<file path="src/rtl/cmp_operand_sequencer.sv">
// Key-stepped operand entry (X, Y, select) for the 4-bit comparator/max unit.
// Optional macro AUTO_SWEEP_EN adds a SWEEP state that counts {x,y} up from READY.
module cmp_operand_sequencer #(
   parameter int WIDTH     = 4,
   parameter int SWEEP_DIV = 50000000
) (
   input  logic             clk,
   input  logic             reset_n,
   input  logic [WIDTH-1:0] sw,
   input  logic             key_n,
   input  logic             sweep_req,
   output logic [WIDTH-1:0] x,
   output logic [WIDTH-1:0] y,
   output logic [1:0]       sel,
   output logic             valid,
   output logic [1:0]       stage
);

`ifdef AUTO_SWEEP_EN
   typedef enum logic [2:0] {
      S_IDLE  = 3'd0,
      S_GOT_X = 3'd1,
      S_GOT_Y = 3'd2,
      S_READY = 3'd3,
      S_SWEEP = 3'd4
   } state_t;

   localparam int            CW       = (SWEEP_DIV > 1) ? $clog2(SWEEP_DIV) : 1;
   localparam int            XYW      = 2 * WIDTH;
   localparam logic [CW-1:0] CNT_LAST = CW'(SWEEP_DIV - 1);
`else
   typedef enum logic [1:0] {
      S_IDLE  = 2'd0,
      S_GOT_X = 2'd1,
      S_GOT_Y = 2'd2,
      S_READY = 2'd3
   } state_t;
`endif

   state_t           state_q, state_d;
   logic [WIDTH-1:0] x_q, x_d;
   logic [WIDTH-1:0] y_q, y_d;
   logic [1:0]       sel_q, sel_d;
   logic             valid_q, valid_d;
   logic [1:0]       stage_q, stage_d;

   logic             k1_q, k2_q, kp_q;
   logic             press_s;

   // Key synchronizer and edge register; all idle at released (1).
   always_ff @(posedge clk or negedge reset_n) begin
      if (!reset_n) begin
         k1_q <= 1'b1;
         k2_q <= 1'b1;
         kp_q <= 1'b1;
      end else begin
         k1_q <= key_n;
         k2_q <= k1_q;
         kp_q <= k2_q;
      end
   end

   assign press_s = kp_q & ~k2_q;

`ifdef AUTO_SWEEP_EN
   logic            s1_q, s2_q, sp_q;
   logic            sweep_rise_s;
   logic [CW-1:0]   cnt_q, cnt_d;
   logic [XYW-1:0]  xy_inc_s;

   // Sweep request synchronizer and rising-edge register.
   always_ff @(posedge clk or negedge reset_n) begin
      if (!reset_n) begin
         s1_q <= 1'b0;
         s2_q <= 1'b0;
         sp_q <= 1'b0;
      end else begin
         s1_q <= sweep_req;
         s2_q <= s1_q;
         sp_q <= s2_q;
      end
   end

   assign sweep_rise_s = s2_q & ~sp_q;
   assign xy_inc_s     = {x_q, y_q} + XYW'(1'b1);
`else
   logic unused_sweep_req_s;
   assign unused_sweep_req_s = sweep_req;
`endif

   // Next-state and operand capture; sw is only looked at on a press edge.
   always_comb begin
      state_d = state_q;
      x_d     = x_q;
      y_d     = y_q;
      sel_d   = sel_q;
`ifdef AUTO_SWEEP_EN
      cnt_d   = cnt_q;
`endif
      case (state_q)
         S_IDLE: begin
            if (press_s) begin
               x_d     = sw;
               state_d = S_GOT_X;
            end else begin
               state_d = S_IDLE;
            end
         end
         S_GOT_X: begin
            if (press_s) begin
               y_d     = sw;
               state_d = S_GOT_Y;
            end else begin
               state_d = S_GOT_X;
            end
         end
         S_GOT_Y: begin
            if (press_s) begin
               sel_d   = sw[1:0];
               state_d = S_READY;
            end else begin
               state_d = S_GOT_Y;
            end
         end
         S_READY: begin
            if (press_s) begin
               x_d     = sw;
               state_d = S_GOT_X;
            end
`ifdef AUTO_SWEEP_EN
            else if (sweep_rise_s) begin
               cnt_d   = {CW{1'b0}};
               state_d = S_SWEEP;
            end
`endif
            else begin
               state_d = S_READY;
            end
         end
`ifdef AUTO_SWEEP_EN
         // A press beats a coincident terminal count: abort without stepping.
         S_SWEEP: begin
            if (press_s) begin
               state_d = S_READY;
            end else if (cnt_q == CNT_LAST) begin
               cnt_d      = {CW{1'b0}};
               {x_d, y_d} = xy_inc_s;
               if (&{x_q, y_q}) begin
                  state_d = S_READY;
               end else begin
                  state_d = S_SWEEP;
               end
            end else begin
               cnt_d   = cnt_q + CW'(1'b1);
               state_d = S_SWEEP;
            end
         end
`endif
         default: begin
            state_d = S_IDLE;
         end
      endcase
   end

   // Stage and valid are decoded from the next state so they register with it.
   always_comb begin
      valid_d = 1'b0;
      stage_d = 2'd0;
      case (state_d)
         S_IDLE:  stage_d = 2'd0;
         S_GOT_X: stage_d = 2'd1;
         S_GOT_Y: stage_d = 2'd2;
         S_READY: begin
            stage_d = 2'd3;
            valid_d = 1'b1;
         end
`ifdef AUTO_SWEEP_EN
         S_SWEEP: begin
            stage_d = 2'd3;
            valid_d = 1'b1;
         end
`endif
         default: begin
            stage_d = 2'd0;
            valid_d = 1'b0;
         end
      endcase
   end

   // State and output registers.
   always_ff @(posedge clk or negedge reset_n) begin
      if (!reset_n) begin
         state_q <= S_IDLE;
         x_q     <= {WIDTH{1'b0}};
         y_q     <= {WIDTH{1'b0}};
         sel_q   <= 2'd0;
         valid_q <= 1'b0;
         stage_q <= 2'd0;
      end else begin
         state_q <= state_d;
         x_q     <= x_d;
         y_q     <= y_d;
         sel_q   <= sel_d;
         valid_q <= valid_d;
         stage_q <= stage_d;
      end
   end

`ifdef AUTO_SWEEP_EN
   // Sweep divider.
   always_ff @(posedge clk or negedge reset_n) begin
      if (!reset_n) begin
         cnt_q <= {CW{1'b0}};
      end else begin
         cnt_q <= cnt_d;
      end
   end
`endif

   assign x     = x_q;
   assign y     = y_q;
   assign sel   = sel_q;
   assign valid = valid_q;
   assign stage = stage_q;

endmodule

</file>
<file path="config.mk">
export PLATFORM = ihp-sg13g2
export DESIGN_NAME = cmp_operand_sequencer
export DESIGN_NICKNAME = d
export VERILOG_FILES = /design/src/rtl/cmp_operand_sequencer.sv
export SDC_FILE = /design/constraint.sdc
export NUM_CORES = 1
export LEC_CHECK = 0
export BUFFER_PORTS_ARGS = -buffer_cell sg13g2_buf_4
export CAP_MARGIN = 25
export CORE_MARGIN = 20
export CORE_UTILIZATION = 27
export CTS_CLUSTER_SIZE = 5
export DETAILED_ROUTE_END_ITERATION = 8
export GPL_ROUTABILITY_DRIVEN = 0
export PLACE_DENSITY = 0.47
export SYNTH_ARGS = -nofsm -noshare
export SYNTH_HDL_FRONTEND = slang
export SYNTH_SLANG_ARGS = --single-unit
</file>
<file path="constraint.sdc">
create_clock -name clk -period 2.4 [get_ports clk]
set_input_delay 0.48 -clock clk [delete_from_list [all_inputs] [get_ports clk]]
set_output_delay 0.48 -clock clk [all_outputs]
set_load 0.03 [all_outputs]
</file>
==> results.md <==
- Hold Buf Count CTS: 0
- Share of power burned in the clock network: 0.100
- Full die area: 10810 sq um
- Crit path largest cell delay: 250 ps
- Die H: 104.0 um
- Clock tree from TritonCTS: built
- Area of the placeable core: 3832 sq um
- Startpoint class of the critical path: flop
- Port bufs: 19
- Metal4 track utilization from global routing: 0
- Total detailed-routing wirelength: 1.791 mm
- Proportion of synthesized chip area in sequential cells: 0.7094
- Number of buffer and inverter stages on the critical path: 1
- Global-route track usage on Metal3: 0.05180
- Metal2 demand-to-capacity share in global routing: 0.05464
- Chip Width: 104.0 um
- Initial Utilization: 0.2884
- Final Non-Filler Cells: 66
- Fin crit share: 0.4431
- Clock transition at the registers of the reported paths: 50 ps
- # H-tree levels: 2
- Fmax: 940.3 MHz
- Remaining antenna violation count after routing: 0
- Worst Setup Path Type: flop to output port
- Number of global-route vias before repair: 400
- Dpl hpwl: 1.425 mm
- Kind of end point of the critical path: output port
- Post-synthesis to final-layout area growth: 30.38%
- Worst path cell trace: buf_4
- Internal power component: 0.0007154 W
- Final number of max-transition violations: 0
- Worst endpoint required time: 1920 ps
- TNS Setup: 0 ps
- Pwr dens: 673.8 nW/um^2
- Antenna cell count: 0
- Data arrival time at the worst-slack endpoint: 580 ps
- IR Drop Worst-Case VDD: 1899 uV
- Headroom to the max-slew limit: 0.8918
- #FFs+latches synth: 16
- Post-CTS setup repair buffer count: 0
- Final number of setup-violating endpoints: 0
- Instance count after placement with tap cells included: 61
- Number of max-fanout violations in the final report: 0
- Worst min-delay path category: flop to flop
- Leading cell type in the layout, fill and taps excluded: buf_4
- Multi-input gate area in the final layout: 310.3 sq um
- Master cell of the clock root buffer: buf_2
- Unrepaired setup endpoints after global routing: no
- Minimum period implied by the final worst setup slack: 1063 ps
- Average footprint of a synthesized cell: 27.62 sq um
- Maximum buffer depth of the clock tree: 2
- Detailed router's first-iteration violation count: 14
- Most crowded layer after global routing: Metal2
- Switching power as a share of total power: 0.2628
- Commonest non-fill, non-tap cells in the layout: 19 x buf_4, 16 x dfrbpq_1, 10 x mux2_1
- Setup clock skew after layout: 4.449 ps
- Cell type group with the largest total delay on the critical path: flip-flops
- Summed instance area of the synthesized netlist: 1105 sq um
- Num rows: 16
- First drt pass iteration count: 2
- Routed length per instance: 27.14 um
- GR Overflow Total: 0
- Crit-path slowest cell: dfrbpq_1
- Detailed-route via count: 358
- Number of different library cells in the post-synthesis netlist: 13
- Final worst slack: 1337 ps
- Leakage power of the design: 156.9 nW
- Post-synthesis instance total: 40
- Syn Nets: 48
- Final Hold Vio Count: 0
- CTS sink count: 16
- Area taken by flip-flops and latches: 783.8 sq um
- Number of max-cap violations: 0
- Cts bufs inserted: 5
- Number of placed I/O pins: 21
- Global-route wire length before repair: 2.764 mm
- Switching power summed over all nets: 0.0002551 W
- Crit-path max FO: 7
- DP Worst Slack: 1453 ps
- Measured slew at the worst slew-check pin: 271.4 ps
- Tapcell count: 0
- Status: finished clean
- Part of the total power dissipated in sequential elements: 0.567
- Total track usage: 0.02662
- Portion of total power attributed to combinational logic: 0.333
- Fill cell count: 246
- Number of antenna violations at the first check in global routing: 0
- Warning count from the yosys run: 1
- Clock network latency to the later pin of the worst-skew pair: 190 ps
- Final net count: 76
- Largest net degree at the start of global routing: 9
- Post-cts repair resize count: 0
- Share of final-layout standard cells stronger than drive strength 1: 0.3939
- Count of unresolved DRC violations after routing: 0
- Post-detailed-route via-to-cell ratio: 5.424
[metrics by stage]
stage / area, sq um / utilization / hold WS, ps / power (W)
6_report: 1441 / 0.3759 / 197.1 / 0.0009707
5_1_grt: 1441 / 0.3759 / 206.8 / 0.001019
4_1_cts: 1441 / 0.3759 / 199.5 / 0.0009855
3_5_place_dp: 1395 / 0.3641 / 186.6 / 0.0008901
3_3_place_gp: 1395 / 0.3641 / 185.0 / 0.0008908
2_1_floorplan: 1105 / - / 183.6 / 0.0007280
[cell usage after synthesis]
cell type	count	share of area
nand2_1	1	0.0066
mux2_1	10	0.16
and2_1	1	0.0082
nor2b_2	1	0.011
xnor2_1	1	0.013
nor2_1	2	0.013
inv_1	2	0.0099
nand2b_1	2	0.016
nand3b_1	1	0.011
dfrbpq_1	16	0.71
xor2_1	1	0.013
nor3_2	1	0.015
nand3_1	1	0.0082
[registers in the layout, indices dropped and copies added (netlist names)]
name   cells
stage      2
y          4
k2_q       1
valid      1
k1_q       1
x          4
sel        2
kp_q       1
[logic make-up after synthesis]
kind of cell           count (synthesis)  synth area share
multiplexers                          10            0.1642
AND/OR/NAND/NOR                       10           0.09031
XOR/XNOR                               2           0.02627
flip-flops                            16            0.7094
buffers and inverters                  2          0.009852
[final cells by class]
cell class / count / share of cell area
Inverter: 2 / 0.007557
Timing Repair Buffer: 21 / 0.2015
Multi-Input combinational cell: 22 / 0.2154
Sequential cell: 16 / 0.5441
Clock buffer: 5 / 0.03149
[power groups by stage]
stage	registers (W)	clock network, W	logic [W]
5_1_grt	0.000562	0.000111	0.000346
6_report	0.000550	0.0000969	0.000324
2_1_floorplan	0.000644	0	0.0000845
4_1_cts	0.000553	0.0000998	0.000332
3_3_place_gp	0.000557	0	0.000334
3_5_place_dp	0.000556	0	0.000334
[final timing paths]
path,startpoint,to,slack (ps),cells after the start
max,stage[0]$_DFF_PN0_,stage[0],1340,1
min,k1_q$_DFF_PN1_,k2_q$_DFF_PN1_,200,0
max reg2reg,stage[1]$_DFF_PN0_,x[2]$_DFFE_PN0P_,1470,3
min reg2reg,k1_q$_DFF_PN1_,k2_q$_DFF_PN1_,200,0
max in group asynchronous,reset_n,kp_q$_DFF_PN1_,1660,2
min in group asynchronous,reset_n,y[1]$_DFFE_PN0P_,720,2
[metal layers]
metal   wire (um)  part of all wire  vias to the layer above
Metal1          -                 -                      200
Metal2        861              0.48                      156
Metal3        924              0.52                        2
Metal4          5            0.0028                        0
Metal5          0                 0                        -
Power figures use the tool's default switching activity.
